This design was run with a modified .lib file in place of the original IHP SG13G2 PDK's. Gate delays, capacitances and power were changed (see the excerpt below), so these are not the results of the original IHP SG13G2. The PDK's .lef, .gds and wire RC files are unchanged.

$ cat config.mk
export PLATFORM = ihp-sg13g2
export DESIGN_NAME = ex_mem_buffer
export DESIGN_NICKNAME = d
export VERILOG_FILES = /design/src/rtl/ex_mem_buffer.sv
export SDC_FILE = /design/constraint.sdc
export NUM_CORES = 1
export LEC_CHECK = 0
export CORE_AREA = 30 30 203 206
export DETAILED_ROUTE_END_ITERATION = 6
export DIE_AREA = 0 0 233 236
export DONT_BUFFER_PORTS = 1
export HOLD_SLACK_MARGIN = 0.02
export LIB_FILES = /design/modified/sg13g2_stdcell_typ_1p20V_25C.lib
export PLACE_DENSITY = 0.67
export SETUP_SLACK_MARGIN = 0.2
export SYNTH_ARGS = -nofsm -noshare
export SYNTH_HDL_FRONTEND = slang
export SYNTH_SLANG_ARGS = --single-unit
$ cat constraint.sdc
create_clock -name clk -period 1.5 [get_ports clk]
set_input_delay 0.225 -clock clk [delete_from_list [all_inputs] [get_ports clk]]
set_output_delay 0.225 -clock clk [all_outputs]
set_load 0.1 [all_outputs]
$ cat src/rtl/ex_mem_buffer.sv
// ex_mem_buffer: two-entry elastic FIFO between execute and memory stages.
// Define EX_MEM_BRANCH_EN to store esBranch/pcBranch and resolve BEQ at the head.
module ex_mem_buffer #(
    parameter int ANCHO    = 32,
    parameter int REG_BITS = 5
) (
    input  logic                clk,
    input  logic                reset,
    input  logic                entValido,
    output logic                entListo,
    input  logic [ANCHO-1:0]    resultado,
    input  logic                zeroFlag,
    input  logic [ANCHO-1:0]    datoEscritura,
    input  logic [REG_BITS-1:0] regDestino,
    input  logic [2:0]          ctrlMem,
    input  logic                esBranch,
    input  logic [ANCHO-1:0]    pcBranch,
    input  logic                flush,
    output logic                salValido,
    input  logic                salListo,
    output logic [ANCHO-1:0]    salResultado,
    output logic                salZero,
    output logic [ANCHO-1:0]    salDato,
    output logic [REG_BITS-1:0] salRegDestino,
    output logic [2:0]          salCtrl,
    output logic                branchTomado,
    output logic [ANCHO-1:0]    pcDestino,
    output logic [1:0]          ocupacion
);
    logic [ANCHO-1:0]    res_q  [2];
    logic                zero_q [2];
    logic [ANCHO-1:0]    dato_q [2];
    logic [REG_BITS-1:0] rd_q   [2];
    logic [2:0]          ctrl_q [2];
    logic                wp_q, rp_q;
    logic [1:0]          cnt_q, cnt_d;
    logic                push, pop;

    assign entListo  = (cnt_q != 2'd2);
    assign salValido = (cnt_q != 2'd0);
    assign ocupacion = cnt_q;
    assign push      = entValido & entListo;
    assign pop       = salValido & salListo;

    always_comb begin
        cnt_d = (push && !pop) ? cnt_q + 2'd1 : (pop && !push) ? cnt_q - 2'd1 : cnt_q;
    end

    always_ff @(posedge clk) begin
        if (reset) begin
            for (int i = 0; i < 2; i++) begin
                res_q[i]  <= '0;
                zero_q[i] <= 1'b0;
                dato_q[i] <= '0;
                rd_q[i]   <= '0;
                ctrl_q[i] <= '0;
            end
            wp_q  <= 1'b0;
            rp_q  <= 1'b0;
            cnt_q <= 2'd0;
        end else if (flush) begin
            wp_q  <= 1'b0;
            rp_q  <= 1'b0;
            cnt_q <= 2'd0;
        end else begin
            if (push) begin
                res_q[wp_q]  <= resultado;
                zero_q[wp_q] <= zeroFlag;
                dato_q[wp_q] <= datoEscritura;
                rd_q[wp_q]   <= regDestino;
                ctrl_q[wp_q] <= ctrlMem;
                wp_q         <= ~wp_q;
            end
            if (pop)
                rp_q <= ~rp_q;
            cnt_q <= cnt_d;
        end
    end

    assign salResultado  = salValido ? res_q[rp_q]  : '0;
    assign salZero       = salValido ? zero_q[rp_q] : 1'b0;
    assign salDato       = salValido ? dato_q[rp_q] : '0;
    assign salRegDestino = salValido ? rd_q[rp_q]   : '0;
    assign salCtrl       = salValido ? ctrl_q[rp_q] : '0;

`ifdef EX_MEM_BRANCH_EN
    logic             br_q  [2];
    logic [ANCHO-1:0] pcb_q [2];

    always_ff @(posedge clk) begin
        if (reset) begin
            for (int i = 0; i < 2; i++) begin
                br_q[i]  <= 1'b0;
                pcb_q[i] <= '0;
            end
        end else if (!flush && push) begin
            br_q[wp_q]  <= esBranch;
            pcb_q[wp_q] <= pcBranch;
        end
    end

    assign branchTomado = salValido & br_q[rp_q] & zero_q[rp_q];
    assign pcDestino    = branchTomado ? pcb_q[rp_q] : '0;
`else
    logic unused_branch;
    assign unused_branch = ^{esBranch, pcBranch};
    assign branchTomado  = 1'b0;
    assign pcDestino     = '0;
`endif
endmodule

$ cat ihp-sg13g2_excerpts/config.mk
# Some lines of ihp-sg13g2/config.mk
# The design's config.mk overrides what is set with ?=.
export DONT_USE_CELLS += \
sg13g2_lgcp_1 \
sg13g2_sighold \
sg13g2_slgcp_1 \
sg13g2_dfrbp_2
export IO_PLACER_V ?= Metal2
export IO_PLACER_H ?= Metal3
export CORE_MARGIN ?= 17.5
export PLACE_DENSITY ?= 0.65
export MIN_ROUTING_LAYER    ?= Metal2
export MAX_ROUTING_LAYER    ?= Metal5
$ cat ihp-sg13g2_excerpts/tech.lef
# Some lines of ihp-sg13g2/lef/sg13g2_tech.lef
LAYER Metal2
  TYPE ROUTING ;
  DIRECTION VERTICAL ;
  PITCH 0.48 ;
  WIDTH 0.20 ;
END Metal2
LAYER Metal3
  TYPE ROUTING ;
  DIRECTION HORIZONTAL ;
  PITCH 0.42 ;
  WIDTH 0.20 ;
END Metal3
LAYER Metal4
  TYPE ROUTING ;
  DIRECTION VERTICAL ;
  PITCH 0.48 ;
  WIDTH 0.20 ;
END Metal4
LAYER Metal5
  TYPE ROUTING ;
  DIRECTION HORIZONTAL ;
  PITCH 0.42 ;
  WIDTH 0.20 ;
END Metal5
# Some lines of ihp-sg13g2/lef/sg13g2_stdcell.lef
SITE CoreSite
  CLASS CORE ;
  SIZE 0.48 BY 3.78 ;
END CoreSite
$ cat ihp-sg13g2_excerpts/setRC.tcl
# Some lines of ihp-sg13g2/setRC.tcl
# kohm/um and pF/um, for estimates until the routed wires are extracted.
set_layer_rc -layer Metal2 -resistance 2.53519E-03 -capacitance 1.69121E-04
set_layer_rc -layer Metal3 -resistance 1.54329E-03 -capacitance 1.82832E-04
set_layer_rc -layer Metal4 -resistance 6.31424E-04 -capacitance 1.66454E-04
set_layer_rc -layer Metal5 -resistance 6.84051E-04 -capacitance 8.57431E-05
set_wire_rc -signal -resistance 2.07259E-03 -capacitance 1.73072E-04
set_wire_rc -clock -resistance 2.48603E-03 -capacitance 1.44812E-04
$ cat ihp-sg13g2_excerpts/modified/cells.lib
/* modified .lib: these are not the original PDK's values */
/* An excerpt, not the whole library; the values are the modified ones that the flow read. It holds,
   for a selection of cell families, the type with the most instances after synthesis (run 1). Some
   cells of the worst setup path after layout (run 1) are included. Some of that path's arcs have
   their delay table, with only the index points near the path's slews and loads. The other tables
   are samples, cut to their first index points. Everything else is left out. */
/* /design/modified/sg13g2_stdcell_typ_1p20V_25C.lib (modified) */
library (sg13g2_stdcell_typ_1p20V_25C) {
  delay_model : table_lookup;
  capacitive_load_unit (1,pf);
  leakage_power_unit : "1pW";
  time_unit : "1ns";
  voltage_unit : "1V";
  nom_voltage : 1.2;
  power_lut_template (POWER_7x7ds1) {
    variable_1 : input_transition_time;
    variable_2 : total_output_net_capacitance;
  }
  lu_table_template (TIMING_DELAY_7x7ds1) {
    variable_1 : input_net_transition;
    variable_2 : total_output_net_capacitance;
  }
  power_lut_template (passive_POWER_7x1ds1) {
    variable_1 : input_transition_time;
  }
  cell (sg13g2_a21oi_1) {
    area : 9.072;
    cell_leakage_power : 81.2787;
    pin (Y) {
      direction : "output";
      function : "!((A1*A2)+B1)";
      max_capacitance : 0.3;
    }
    pin (A1) {
      direction : "input";
      capacitance : 0.00343587;
    }
    pin (A2) {
      direction : "input";
      capacitance : 0.00347642;
    }
    pin (B1) {
      direction : "input";
      capacitance : 0.00328125;
    }
  }
  cell (sg13g2_a21oi_2) {
    area : 14.5152;
    pin (Y) {
      direction : "output";
      function : "!((A1*A2)+B1)";
      max_capacitance : 0.6;
      timing () {
        related_pin : "A1";
        timing_sense : negative_unate;
        timing_type : combinational;
        cell_rise (TIMING_DELAY_7x7ds1) {
          index_1 ("0.0186, 0.0966, 0.174");
          index_2 ("0.001, 0.0468");
          values ( \
            "0.0704372, 0.294558", \
            "0.111042, 0.347973", \
            "0.132395, 0.392735" \
          );
        }
      }
    }
    pin (A1) {
      direction : "input";
      capacitance : 0.00662687;
    }
    pin (A2) {
      direction : "input";
      capacitance : 0.00693152;
    }
    pin (B1) {
      direction : "input";
      capacitance : 0.00642973;
    }
  }
  cell (sg13g2_and2_1) {
    area : 9.072;
    cell_leakage_power : 74.3094;
    pin (X) {
      direction : "output";
      function : "(A*B)";
      max_capacitance : 0.3;
      timing () {
        related_pin : "A";
        timing_sense : positive_unate;
        timing_type : combinational;
        cell_rise (TIMING_DELAY_7x7ds1) {
          index_1 ("0.0186, 0.0966, 0.174");
          index_2 ("0.001, 0.0234, 0.039");
          values ( \
            "0.10475, 0.21343, 0.28248", \
            "0.15561, 0.265827, 0.334758", \
            "0.188985, 0.300508, 0.369796" \
          );
        }
      }
    }
    pin (A) {
      direction : "input";
      capacitance : 0.00269511;
    }
    pin (B) {
      direction : "input";
      capacitance : 0.00268829;
    }
  }
  cell (sg13g2_buf_1) {
    area : 7.2576;
    cell_leakage_power : 59.5712;
    pin (X) {
      direction : "output";
      function : "A";
      max_capacitance : 0.3;
    }
    pin (A) {
      direction : "input";
      capacitance : 0.00237656;
    }
  }
  cell (sg13g2_buf_8) {
    area : 23.5872;
    pin (X) {
      direction : "output";
      function : "A";
      max_capacitance : 2.4;
      timing () {
        related_pin : "A";
        timing_sense : positive_unate;
        timing_type : combinational;
        cell_fall (TIMING_DELAY_7x7ds1) {
          index_1 ("0.0186, 0.0966, 0.174");
          index_2 ("0.001, 0.1872");
          values ( \
            "0.06178, 0.126012", \
            "0.098194, 0.163612", \
            "0.122438, 0.189977" \
          );
        }
      }
    }
    pin (A) {
      direction : "input";
      capacitance : 0.00899407;
    }
  }
  cell (sg13g2_dfrbpq_1) {
    area : 48.9888;
    cell_leakage_power : 377.782;
    pin (Q) {
      direction : "output";
      function : "IQ";
      max_capacitance : 0.3;
    }
    pin (CLK) {
      direction : "input";
      capacitance : 0.00282507;
      internal_power () {
        rise_power (passive_POWER_7x1ds1) {
          index_1 ("0.0186, 0.0966");
          values ( \
            "0.013698, 0.013219" \
          );
        }
      }
    }
    pin (D) {
      direction : "input";
      capacitance : 0.00144801;
    }
    pin (RESET_B) {
      direction : "input";
      capacitance : 0.00518839;
    }
    ff (IQ,IQN) {
      clear : "RESET_B'";
      clocked_on : "CLK";
      next_state : "D";
    }
  }
  cell (sg13g2_dfrbpq_2) {
    area : 50.8032;
    pin (Q) {
      direction : "output";
      function : "IQ";
      max_capacitance : 0.6;
      timing () {
        related_pin : "CLK";
        timing_sense : non_unate;
        timing_type : rising_edge;
        cell_fall (TIMING_DELAY_7x7ds1) {
          index_1 ("0.0186, 0.0966");
          index_2 ("0.001, 0.0468");
          values ( \
            "0.216835, 0.29792", \
            "0.265685, 0.346676" \
          );
        }
      }
    }
    pin (CLK) {
      direction : "input";
      capacitance : 0.00283464;
    }
    pin (D) {
      direction : "input";
      capacitance : 0.00145175;
    }
    pin (RESET_B) {
      direction : "input";
      capacitance : 0.00523333;
    }
    ff (IQ,IQN) {
      clear : "RESET_B'";
      clocked_on : "CLK";
      next_state : "D";
    }
  }
  cell (sg13g2_inv_1) {
    area : 5.4432;
    cell_leakage_power : 57.3329;
    pin (Y) {
      direction : "output";
      function : "!(A)";
      max_capacitance : 0.3;
      timing () {
        related_pin : "A";
        timing_sense : negative_unate;
        timing_type : combinational;
        cell_rise (TIMING_DELAY_7x7ds1) {
          index_1 ("0.0186, 0.0966, 0.174");
          index_2 ("0.001, 0.0234, 0.039");
          values ( \
            "0.0370165, 0.152814, 0.230647", \
            "0.0717001, 0.229282, 0.310216", \
            "0.0890267, 0.289854, 0.380227" \
          );
        }
      }
    }
    pin (A) {
      direction : "input";
      capacitance : 0.00246601;
    }
  }
  cell (sg13g2_mux2_1) {
    area : 18.144;
    cell_leakage_power : 110.853;
    pin (X) {
      direction : "output";
      function : "(!S*A0)+(S*A1)";
      max_capacitance : 0.3;
      timing () {
        related_pin : "A0";
        timing_sense : positive_unate;
        timing_type : combinational;
        cell_rise (TIMING_DELAY_7x7ds1) {
          index_1 ("0.0186, 0.0966");
          index_2 ("0.001, 0.0234, 0.039");
          values ( \
            "0.0940926, 0.1782, 0.231068", \
            "0.136389, 0.220893, 0.273875" \
          );
        }
      }
      internal_power () {
        related_pin : "S";
        rise_power (POWER_7x7ds1) {
          index_1 ("0.0186, 0.0966, 0.174");
          index_2 ("0.001, 0.0234, 0.039");
          values ( \
            "0.0117998, 0.0122946, 0.0123303", \
            "0.0116811, 0.0121507, 0.0122267", \
            "0.0116405, 0.0120181, 0.0120982" \
          );
        }
      }
    }
    pin (A0) {
      direction : "input";
      capacitance : 0.00255811;
    }
    pin (A1) {
      direction : "input";
      capacitance : 0.00265384;
    }
    pin (S) {
      direction : "input";
      capacitance : 0.00464629;
    }
  }
  cell (sg13g2_nand2b_1) {
    area : 9.072;
    cell_leakage_power : 113.184;
    pin (Y) {
      direction : "output";
      function : "!(!A_N*B)";
      max_capacitance : 0.3;
      timing () {
        related_pin : "A_N";
        timing_sense : positive_unate;
        timing_type : combinational;
        cell_fall (TIMING_DELAY_7x7ds1) {
          index_1 ("0.0186, 0.0966");
          index_2 ("0.001, 0.0234");
          values ( \
            "0.094602, 0.239616", \
            "0.143236, 0.289145" \
          );
        }
      }
    }
    pin (A_N) {
      direction : "input";
      capacitance : 0.00239913;
    }
    pin (B) {
      direction : "input";
      capacitance : 0.00323715;
    }
  }
  cell (sg13g2_nor2b_1) {
    area : 9.072;
    cell_leakage_power : 105.509;
    pin (Y) {
      direction : "output";
      function : "!(A+!B_N)";
      max_capacitance : 0.3;
      timing () {
        related_pin : "A";
        timing_sense : negative_unate;
        timing_type : combinational;
        cell_rise (TIMING_DELAY_7x7ds1) {
          index_1 ("0.0186, 0.0966, 0.174");
          index_2 ("0.001, 0.0234");
          values ( \
            "0.0614603, 0.292473", \
            "0.101362, 0.353846", \
            "0.122872, 0.412035" \
          );
        }
      }
      internal_power () {
        related_pin : "B_N";
        rise_power (POWER_7x7ds1) {
          index_1 ("0.0186, 0.0966");
          index_2 ("0.001, 0.0234");
          values ( \
            "0.00711632, 0.00738912", \
            "0.00695382, 0.007303" \
          );
        }
      }
    }
    pin (A) {
      direction : "input";
      capacitance : 0.0032743;
    }
    pin (B_N) {
      direction : "input";
      capacitance : 0.00253784;
    }
  }
  cell (sg13g2_o21ai_1) {
    area : 9.072;
    cell_leakage_power : 59.5208;
    pin (Y) {
      direction : "output";
      function : "!((A1+A2)*B1)";
      max_capacitance : 0.3;
      timing () {
        related_pin : "A1";
        timing_sense : negative_unate;
        timing_type : combinational;
        cell_rise (TIMING_DELAY_7x7ds1) {
          index_1 ("0.0186, 0.0966");
          index_2 ("0.001, 0.0234");
          values ( \
            "0.0661731, 0.221391", \
            "0.0943948, 0.253472" \
          );
        }
      }
    }
    pin (A1) {
      direction : "input";
      capacitance : 0.00330412;
    }
    pin (A2) {
      direction : "input";
      capacitance : 0.00327379;
    }
    pin (B1) {
      direction : "input";
      capacitance : 0.00314544;
    }
  }
  cell (sg13g2_or2_1) {
    area : 9.072;
    cell_leakage_power : 87.3202;
    pin (X) {
      direction : "output";
      function : "(A+B)";
      max_capacitance : 0.3;
      timing () {
        related_pin : "A";
        timing_sense : positive_unate;
        timing_type : combinational;
        cell_rise (TIMING_DELAY_7x7ds1) {
          index_1 ("0.0186, 0.0966, 0.174");
          index_2 ("0.001, 0.0234, 0.039");
          values ( \
            "0.0569304, 0.123564, 0.167432", \
            "0.0944657, 0.161628, 0.205549", \
            "0.118672, 0.186713, 0.230592" \
          );
        }
      }
    }
    pin (A) {
      direction : "input";
      capacitance : 0.00234531;
    }
    pin (B) {
      direction : "input";
      capacitance : 0.00218226;
    }
  }
  cell (sg13g2_tiehi) {
    area : 7.2576;
    cell_leakage_power : 40.6463;
    pin (L_HI) {
      direction : "output";
      function : "1";
    }
  }
  cell (sg13g2_xor2_1) {
    area : 14.5152;
    cell_leakage_power : 134.916;
    pin (X) {
      direction : "output";
      function : "(A^B)";
      max_capacitance : 0.3;
      timing () {
        related_pin : "A";
        timing_sense : non_unate;
        timing_type : combinational;
        cell_rise (TIMING_DELAY_7x7ds1) {
          index_1 ("0.0186, 0.0966, 0.174");
          index_2 ("0.001, 0.0234");
          values ( \
            "0.100422, 0.326041", \
            "0.149351, 0.382642", \
            "0.179293, 0.430287" \
          );
        }
      }
    }
    pin (A) {
      direction : "input";
      capacitance : 0.00499838;
    }
    pin (B) {
      direction : "input";
      capacitance : 0.00446798;
    }
  }
}
(results with the modified .lib)
## Cells and area after synthesis (run 1), for the excerpt's cell types

Cells by type:

| cell type | number | total area (sq um) |
|---|---|---|
| dfrbpq_1 | 151 | 7397.3 |
| mux2_1 | 147 | 2667.2 |
| nor2b_1 | 146 | 1324.5 |
| a21oi_1 | 77 | 698.5 |
| nand2b_1 | 75 | 680.4 |
| buf_1 | 75 | 544.3 |
| buf_8 | 2 | 47.2 |
| inv_1 | 2 | 10.9 |
| xor2_1 | 1 | 14.5 |
| and2_1 | 1 | 9.1 |
| o21ai_1 | 1 | 9.1 |
| or2_1 | 1 | 9.1 |
| tiehi | 1 | 7.3 |
| types not in the excerpt (11) | 104 | 1368.1 |
| all cells | 784 | 14787.4 |

## Worst setup path after layout (run 1), arc by arc

With extracted wires. A load is pins plus wire; the timer also models wire resistance, so a delay can differ from the table's value at that load.

| launch | value |
|---|---|
| path type | flip-flop to output port |
| clock arrival at the launching flip-flop | 0.3624 ns |

Arcs:

| cell type | arc | transitions | wire delay to the input (ns) | input transition (ns) | fanout | output load (pF) | cell delay (ns) | output arrival (ns) |
|---|---|---|---|---|---|---|---|---|
| dfrbpq_2 | CLK -> Q | rise -> fall | 0.0000 | 0.0243 | 2 | 0.0191 | 0.2524 | 0.6148 |
| buf_8 | A -> X | fall -> fall | 0.0002 | 0.0545 | 6 | 0.0533 | 0.0960 | 0.7110 |
| buf_8 | A -> X | fall -> fall | 0.0018 | 0.0347 | 8 | 0.0668 | 0.0916 | 0.8044 |
| buf_8 | A -> X | fall -> fall | 0.0007 | 0.0388 | 8 | 0.0398 | 0.0845 | 0.8896 |
| nand2b_1 | A_N -> Y | fall -> fall | 0.0000 | 0.0293 | 1 | 0.0152 | 0.1931 | 1.0828 |
| a21oi_2 | A1 -> Y | fall -> rise | 0.0004 | 0.1516 | 1 | 0.0173 | 0.2162 | 1.2993 |
| buf_8 | A -> X | rise -> rise | 0.0004 | 0.1604 | 1 | 0.1039 | 0.1514 | 1.4510 |

| end of the path | value |
|---|---|
| arrival | 1.4530 ns |
| required time | 1.2750 ns |
| slack | -0.1780 ns |

(results with the modified .lib)
==> impl_results.md, run 1 <==
* Yosys warnings at 1
* Status: complete, but fails checks
* Comb power frac at 0.095
* Dpl hpwl at between 20 and 25 mm
* # placed instances at 1018
* Unrepaired setup endpoints after global routing: yes
* Multiplexer share of the synthesized area at 0.180
* Post-Syn Instances at 784
* Post-Layout Cell Count at approximately 1200
* Die height at 236 um
* Sw Ratio at 0.134
* WL Metal2 at just under 20 mm
* Clock skew at between 0.005 and 0.006 ns
* CP Max Fanout at 8
* Clock share of power at 0.452
* Drt drc at 0
* Period utilization at 1.12
* Root Buffer: buf_8
* Area Growth Syn to Fin at 57.8%
* WHS at 0.0620 ns
* Final Hold Fails at 0
* Ys flop type: dfrbpq_1
* GRT Util Overall at 0.0785
* NumNets Final at 1310
* Final setup fails at 173
* Die Area at 55000 sq um
* Dpl ws at -0.00430 ns
* Sequential share of power at 0.453
* Num rows at 46
* Largest family of logic cells by synthesized area: multiplexers
* Cell taking the most area after synthesis: dfrbpq_1
* Slew margin rel. at 0.883
* CTS tree: built
* Largest net degree at the start of global routing at approximately 150
* Die Wd at approximately 230 um
* Most frequent cells in the layout: 151 x tiehi, 148 x dfrbpq_1, 147 x mux2_1
* Metal3 routed WL at 13.8 mm
* First-pass GRT wire length at between 40 and 50 mm
* LEAKAGE at 450 nW
* Synth top area share at 0.500
* TritonRoute pass-1 iters at 4
* Post-synthesis simple-gate area fraction at 0.180
* Core box area at between 20000 and 30000 sq um
* Compound-cell area share of the yosys netlist at 0.0496
* Failing checks: max-fanout violations, negative setup slack
* WP data arrival at 1.45 ns
* # diodes at 0
* Syn Std Cell Area at 14800 sq um
* Share of layout cells above drive strength 1 at 0.287
* Commonest non-fill, non-tap cell in the layout: tiehi
* Most area-consuming cells after synthesis: dfrbpq_1 50%, mux2_1 18%, nor2b_1 9.0%
* Detailed Route WL at around 34 mm
* Max-fanout violation count at 1
* Sw power at 2.07 mW
* Initial antenna violation count at 0
* Type of the most critical hold path: input port to register
* Detail Route Antenna Nets at 0
* Fin crit period at approximately 1.7 ns
* Setup TNS at -11.49 ns
* Power Total at about 15 mW
* Final worst slack at -0.178 ns
* CTS H-tree lvls at 5
* Max Cap Viol at 0
* Seq cells post-synth at approximately 150
* Fin area at 23300 sq um
* Peak VDD IR at between 6000 and 7000 uV
* Critical path class: register to output port
* Worst endpoint required time at 1.27 ns
* GP Congestion at 0.552
* Reg clk slew, reported paths at about 0.030 ns
* Metal4 wire len at between 400 and 500 um
* Int Power at 13.4 mW
* Synth unique cells at 24
* Vias in the first global route at between 6000 and 7000
* Sequential area share after synthesis at 0.500
* WL/cell at about 28 um
* Worst-Skew Late Latency at ~0.37 ns
* Achievable Freq at between 500 and 600 MHz
* Tightest Pin Transition at 0.294 ns
* Setup crit end kind: output port
* Fin util at 0.779
* CTS Buffer Depth at 3
* Max Slew Vio Count at 0
* Worst setup SP type: register
* DRT iter0 DRCs at ~240
* Top layer in use: Metal4
* Filler instances at between 1000 and 1500
* Post-Syn Area per Cell at 18.9 sq um
* Via-to-Cell Ratio at ~5
* TritonCTS Sinks at 151
* Initial Util at 0.494
* Dpl cell area at 17800 sq um
* I/O Pins at approximately 220
* Pwr/cell area at between 600 and 700 nW/um^2
* Tap Count at 0
* I/O Buffers at 0
* XOR/XNOR share of the synthesized area at 0.000982
* Vias at between 6000 and 7000
* Total gr overflow at 0
* CTS Buf Count at between 40 and 50
cells in the mapped netlist (2+ instances only):
cell / number
nand2_1: 73
mux2_1: 147
a21o_1: 2
buf_16: 15
buf_2: 2
nand4_1: 2
inv_1: 2
buf_1: 75
buf_8: 2
nor2b_1: 146
dfrbpq_1: 151
nand2b_1: 75
nand3_1: 2
a21oi_1: 77
nor2_1: 4
power groups by stage:
| stage | combinational (mW) | sequential (mW) | clock (mW) |
|---|---|---|---|
| after floorplan | 0.867 | 7.06 | 0 |
| after global routing | 1.53 | 7.03 | 7.24 |
| after detailed placement | 0.883 | 7.07 | 0 |
| final | 1.47 | 7.02 | 6.99 |
| after global placement | 0.876 | 7.07 | 0 |
| after CTS | 1.32 | 7.02 | 7.03 |
worst paths after layout:
check	end	cells past startpoint	start	slack, ns
setup reg to reg	res_q[0][15]$_SDFFCE_PN0P_	8	ocupacion[0]$_SDFFE_PP0P_	-0.12
hold reg to reg	res_q[1][18]$_SDFFCE_PN0P_	2	res_q[1][18]$_SDFFCE_PN0P_	0.54
setup / recovery	salResultado[11]	6	register	-0.18
hold / removal	dato_q[1][27]$_SDFFCE_PN0P_	1	datoEscritura[27]	0.06
critical path, cell delays in order (launching register included):
cell and delay, ns:
dfrbpq_2 0.25, buf_8 0.10, buf_8 0.09, buf_8 0.08
nand2b_1 0.19, a21oi_2 0.22, buf_8 0.15
routing by layer:
| metal | global-route usage | vias up |
|---|---|---|
| Metal1 | - | 3335 |
| Metal2 | 0.203 | 2752 |
| Metal5 | 0 | - |
| Metal4 | 0.000401 | 0 |
| Metal3 | 0.120 | 70 |
sequential cells by signal, summed over array words and instances, names as in the netlist, named ones only:
register,count
wp_q,1
dato_q,64
rd_q,10
zero_q,2
rp_q,1
res_q,64
ocupacion,2
ctrl_q,6
cell type report:
cell class | instances | area, sq um | area share
timing repair buffer | 276 | 6380 | 0.273
tie | 184 | 1340 | 0.0572
clock buffer | 59 | 1590 | 0.0683
sequential | 151 | 7400 | 0.317
multi-input combinational | 535 | 6610 | 0.283
inverter | 2 | 23.6 | 0.00101
repair_timing:
item | in CTS | in global routing
hold buffers | 73 | 2
endpoints found under the hold margin | 143 | 2
setup endpoints to repair | 210 | 225
setup buffers | 32 | 23
resized for setup | 196 | 46
pin swaps | 63 | 20
kinds of logic after synthesis:
| logic type | after synthesis |
|---|---|
| simple gates | 307 |
| xor+xnor | 1 |
| flops | 151 |
| other cells | 2 |
| compound gates | 80 |
| mux | 147 |
| buf+inv | 96 |
No activity file was read; power rests on OpenSTA's default activity.
==> run 2, diff against run 1 <==
PLACE_DENSITY = not set   (was 0.67)
PLACE_DENSITY_LB_ADDON = 0.12   (was not set)
(results with the modified .lib)
==> impl_results.md, run 2 (same netlist as run 1, synthesis figures left out) <==
* Status: complete, but fails checks
* Failing checks: max-fanout violations, negative setup slack
* CTS tree: built
* Detailed Route WL at 33.6 mm (-0.56%)
* Commonest non-fill, non-tap cell in the layout: tiehi
* Final worst slack at -0.182 ns (-0.00363 ns)
* CP cell instances: buf_1 -> buf_8 -> buf_16 -> buf_8 -> nand2b_1 -> a21oi_2 -> buf_8
* Fin util at 0.766 (-0.0132)
* Worst path max stage delay at 0.24 ns (about the same)
* Type of the most critical hold path: input port to register
* Vias in the first global route at 6649 (+1.3%)
* TritonCTS Sinks at 151 (unchanged)
* Critical path class: register to output port
* Final Hold Fails at 0 (unchanged)
* Cell repeated most along the worst path: buf_8
* LEAKAGE at 458 nW (+1.7%)
* I/O Buffers at 0 (unchanged)
* WL/cell at 28.1 um (+0.19%)
* Detail Route Antenna Nets at 0 (unchanged)
* Clock skew at 0.00426 ns (-0.000857 ns)
* Vias at 6121 (-0.58%)
* CP delay by family, top: buffers and inverters
* Peak VDD IR at 7550 uV (+19%)
* Period utilization at 1.12 (+0.00242)
* Area Growth Syn to Fin at 55.2%
* Die Wd at 233 um (unchanged)
* Reg2reg path depth at 10 (+2)
* Hold depth at 1 (unchanged)
* Most frequent cells in the layout: 151 x tiehi, 148 x dfrbpq_1, 147 x mux2_1
* Max-fanout violation count at 1 (unchanged)
* Setup crit end kind: output port
* CTS H-tree lvls at 5 (unchanged)
* Dpl ws at -0.0602 ns (-0.0559 ns)
* Filler instances at 1119 (+6.5%)
* Setup TNS at -5.99 ns (+5.51 ns)
* Root Buffer: buf_8
* WHS at 0.0375 ns (-0.0245 ns)
* Dpl cell area at 17800 sq um (-0.21%)
* Fin area at 22900 sq um (-1.7%)
* Die Area at 55000 sq um (unchanged)
* GRT Util Overall at 0.0811 (+0.00265)
* Achievable Freq at 595 MHz (-0.22%)
* Drt drc at 0 (unchanged)
* Worst setup SP type: register
* Largest regs: dato_q x64, res_q x64, rd_q x10
* Sum of buffers and inverters on the critical path at 5 (+1)
* # diodes at 0 (unchanged)
* Worst endpoint required time at 1.27 ns (about the same)
* First-pass GRT wire length at 50.1 mm (+2.7%)
* Crit path depth at 7 (+1)
* Pwr/cell area at 670 nW/um^2 (+0.92%)
* Die height at 236 um (unchanged)
* Unrepaired setup endpoints after global routing: yes
* DRT iter0 DRCs at 221 (-6.0%)
* I/O Pins at 221 (unchanged)
* Total gr overflow at 0 (unchanged)
* Core box area at 30000 sq um (unchanged)
* Share of layout cells above drive strength 1 at 0.283 (-0.00452)
* Worst Hold Path EP: res_q[1][31]$_SDFFCE_PN0P_
* WP data arrival at 1.46 ns (about the same)
* CTS Buf Count at 49 (unchanged)
* CP Max Fanout at 8 (unchanged)
* Num rows at 46 (unchanged)
* Worst-Skew Late Latency at 0.37 ns (about the same)
* NumNets Final at 1302 (-0.61%)
* Critical R2R Launch: ocupacion[0]$_SDFFE_PP0P_
* Via-to-Cell Ratio at 5.11 (+0.16%)
* Tap Count at 0 (unchanged)
* Max Slew Vio Count at 0 (unchanged)
* Tightest Pin Transition at 0.236 ns (-0.0586 ns)
* Largest net degree at the start of global routing at 149 (unchanged)
* GP Congestion at 0.556 (+0.82%)
* Slew margin rel. at 0.906 (+0.0234)
* Dpl hpwl at 24.0 mm (+7.3%)
* CTS Buffer Depth at 3 (unchanged)
* Min-delay src: resultado[31]
* Max Cap Viol at 0 (unchanged)
* Fin crit period at 1.68 ns (+0.00363 ns)
* Initial antenna violation count at 0 (unchanged)
* CP max-delay cell: dfrbpq_2
* Reg2Reg Capture Point: dato_q[0][16]$_SDFFCE_PN0P_
* FF-to-FF setup slack at -0.04 ns (+0.08 ns)
* Reg clk slew, reported paths at 0.02 ns (about the same)
* TritonRoute pass-1 iters at 4 (unchanged)
* Initial Util at 0.494 (unchanged)
* Final setup fails at 82 (-53%)
==> run 2: power by group <==
group          switching, mW  total [mW]  internal [mW]
registers             0.0457        7.02           6.98
clock network           1.44        6.98           5.54
logic                  0.565        1.37          0.803
total                   2.05        15.4           13.3
==> run 2: per-stage QoR <==
stage	cells	power, mW
after floorplan	966	7.93
after global placement	1027	7.94
after detailed placement	1029	7.95
after CTS	1185	15.3
after global routing	1198	15.7
final	1198	15.4
==> run 2: worst max path at each step <==
stage	slack, ns	to	startpoint
final	-0.18	salDato[30]	register
after floorplan	-0.39	rd_q[1][0]$_SDFFCE_PN0P_	ocupacion[0]$_SDFFE_PP0P_
after detailed placement	-0.06	ctrl_q[0][1]$_SDFFCE_PN0P_	reset
after CTS	-0.13	salDato[12]	register
after global placement	-0.02	res_q[0][30]$_SDFFCE_PN0P_	reset
after global routing	-0.24	salDato[19]	register
==> run 2: layer usage <==
layer	vias to the layer above	track usage	wire length [um]
Metal1	3307	-	-
Metal2	2726	0.219	19900
Metal3	88	0.118	13400
Metal4	0	0	307
Metal5	-	0	0
==> run 2: timing repair <==
item | 4_1_cts | 5_1_grt
hold buffers | 72 | 4
setup buffers | 26 | 9
gates resized for setup | 211 | 32
endpoints found under the hold margin | 140 | 4
pin swaps | 74 | 11
setup endpoints to repair | 218 | 224
==> run 2: layout make-up <==
cell class | instances | area, sq um | share of cell area
sequential | 151 | 7400 | 0.323
multi-input combinational | 535 | 6580 | 0.287
clock buffer | 58 | 1590 | 0.0691
inverter | 2 | 39.9 | 0.00174
timing repair buffer | 268 | 6000 | 0.261
tie | 184 | 1340 | 0.0582
==> run 2: worst reg2reg max path: stages (launching register included) <==
cell,delay [ns]
dfrbpq_2,0.24
buf_1,0.07
buf_2,0.08
nand2b_2,0.22
buf_2,0.13
nand4_1,0.06
buf_2,0.15
buf_16,0.12
buf_16,0.08
buf_1,0.06
mux2_1,0.18
==> run 3, diff against run 2 <==
RECOVER_POWER = 50   (was not set)
TNS_END_PERCENT = 5   (was not set)
(results with the modified .lib)
==> impl_results.md, run 3 (same netlist as run 1, synthesis figures left out) <==
* Die height at 236 um (unchanged)
* # diodes at 0 (unchanged)
* Tap Count at 0 (unchanged)
* Reg clk slew, reported paths at 0.03 ns (about the same)
* Initial Util at 0.494 (unchanged)
* Setup crit end kind: output port
* CTS H-tree lvls at 5 (unchanged)
* Int Power at 13.3 mW (about the same)
* Peak VDD IR at 9770 uV (+29%)
* Area Growth Syn to Fin at 51.9%
* Reg2Reg Capture Point: ctrl_q[1][1]$_SDFFCE_PN0P_
* Die Area at 55000 sq um (unchanged)
* Via-to-Cell Ratio at 5.15 (+0.88%)
* LEAKAGE at 475 nW (+3.8%)
* GRT Util Overall at 0.0791 (-0.00196)
* Tightest Pin Transition at 0.422 ns (+0.186 ns)
* Commonest non-fill, non-tap cell in the layout: tiehi
* Final worst slack at -0.117 ns (+0.0649 ns)
* # placed instances at 1029 (unchanged)
* DRT iter0 DRCs at 270 (+22%)
* Core box area at 30000 sq um (unchanged)
* NumNets Final at 1282 (-1.5%)
* Reg2reg path depth at 8 (-2)
* First-pass GRT wire length at 49.3 mm (-1.6%)
* CTS tree: built
* CTS Buffer Depth at 3 (unchanged)
* Type of the most critical hold path: input port to register
* WP data arrival at 1.39 ns (-0.07 ns)
* Post-Layout Cell Count at 1179 (-1.6%)
* Achievable Freq at 618 MHz (+4.0%)
* Max-fanout violation count at 1 (unchanged)
* Status: complete, but fails checks
* Clock share of power at 0.457 (+0.003)
* Hold depth at 1 (unchanged)
* I/O Buffers at 0 (unchanged)
* WL Metal2 at 18.8 mm (-5.7%)
* Final setup fails at 154 (+88%)
* Sequential share of power at 0.457 (about the same)
* Max Slew Vio Count at 0 (unchanged)
* Comb power frac at 0.087 (-0.002)
* Largest regs: dato_q x64, res_q x64, rd_q x10
* Num rows at 46 (unchanged)
* Metal4 wire len at 314 um (+2.3%)
* FF-to-FF setup slack at -0.08 ns (-0.04 ns)
* Most frequent cells in the layout: 151 x tiehi, 148 x dfrbpq_1, 147 x mux2_1
* GP Congestion at 0.572 (+2.9%)
* Share of layout cells above drive strength 1 at 0.265 (-0.0175)
* Worst endpoint required time at 1.27 ns (about the same)
* WL/cell at 27.9 um (-0.57%)
* Dpl hpwl at 23.4 mm (-2.4%)
* Pwr/cell area at 685 nW/um^2 (+2.2%)
* Failing checks: max-fanout violations, negative setup slack
* Power Total at 15.4 mW (about the same)
* TritonCTS Sinks at 151 (unchanged)
* Max Cap Viol at 0 (unchanged)
* Largest net degree at the start of global routing at 149 (unchanged)
* CP Capture Point: salDato[13]
* Final Hold Fails at 0 (unchanged)
* Sw power at 2.07 mW (+1.1%)
* Critical R2R Launch: ocupacion[1]$_SDFFE_PP0P_
* Period utilization at 1.08 (-0.0432)
* Vias at 6077 (-0.72%)
* Fin crit period at 1.62 ns (-0.0649 ns)
* Root Buffer: buf_8
* Worst-Skew Late Latency at 0.37 ns (about the same)
* Drt drc at 0 (unchanged)
* Detail Route Antenna Nets at 0 (unchanged)
* CP Max Fanout at 8 (unchanged)
* Sw Ratio at 0.135 (+0.00144)
* Slew margin rel. at 0.832 (-0.0743)
* I/O Pins at 221 (unchanged)
* Die Wd at 233 um (unchanged)
* Worst setup SP type: register
* Initial antenna violation count at 0 (unchanged)
* Total gr overflow at 0 (unchanged)
* Unrepaired setup endpoints after global routing: yes
* Critical path class: register to output port
* Clock skew at 0.00547 ns (+0.00121 ns)
* CTS Buf Count at 49 (unchanged)
* Detailed Route WL at 32.9 mm (-2.1%)
* TritonRoute pass-1 iters at 4 (unchanged)
* Setup TNS at -7.78 ns (-1.79 ns)
* Metal3 routed WL at 13.8 mm (+3.0%)
* Vias in the first global route at 6688 (+0.59%)
[run 3: worst min path at each step]
stage | startpoint | endpoint
after detailed placement | resultado[8] | res_q[1][8]$_SDFFCE_PN0P_
after CTS | resultado[0] | res_q[1][0]$_SDFFCE_PN0P_
after global routing | ctrlMem[1] | ctrl_q[1][1]$_SDFFCE_PN0P_
final | ctrlMem[1] | ctrl_q[1][1]$_SDFFCE_PN0P_
after global placement | datoEscritura[13] | dato_q[1][13]$_SDFFCE_PN0P_
after floorplan | ctrlMem[0] | ctrl_q[0][0]$_SDFFCE_PN0P_
[run 3: layout make-up]
class | instances | area (sq um)
repair buffers | 248 | 5560
fillers | 1151 | 7500
tie cells | 184 | 1340
inverters | 2 | 16.3
clock buffers | 59 | 1590
multi-input cells | 535 | 6560
flip-flops and latches | 151 | 7400
[run 3: timing repair]
action,in CTS,in global routing
gates resized for setup,162,20
setup buffers,9,4
hold buffers,74,4
endpoints found under the setup margin,212,222
pin swaps,64,20
endpoints found under the hold margin,140,4
[run 3: stage by stage]
| step | utilization | worst slack (ns) | instance area [sq um] | hold WS, ns |
|---|---|---|---|---|
| after floorplan | - | -0.393 | 16600 | 0.390 |
| after global placement | 0.596 | -0.00329 | 17900 | 0.391 |
| after detailed placement | 0.596 | -0.122 | 17900 | 0.392 |
| after CTS | 0.741 | -0.120 | 22200 | 0.0202 |
| after global routing | 0.750 | -0.213 | 22500 | 0.0256 |
| final | 0.750 | -0.117 | 22500 | 0.0575 |
[run 3: routing by layer]
layer	track usage	vias up	part of all wire
Metal5	0	-	0
Metal4	0.000722	0	0.0095
Metal3	0.120	54	0.42
Metal2	0.206	2753	0.57
Metal1	-	3270	-
[run 3: power by group through the flow]
stage / combinational [mW] / clock, mW / sequential [mW]
3_3_place_gp: 0.884 / 0 / 7.07
5_1_grt: 1.39 / 7.28 / 7.03
2_1_floorplan: 0.821 / 0 / 7.06
3_5_place_dp: 0.894 / 0 / 7.07
4_1_cts: 1.28 / 7.07 / 7.02
6_report: 1.33 / 7.02 / 7.02
[run 3: worst max-delay path, stage by stage, from the launching register on]
cell and delay (ns):
dfrbpq_2 0.27, buf_8 0.11, buf_16 0.08, buf_16 0.07, nand2b_2 0.17, a21oi_2 0.19, buf_8 0.14
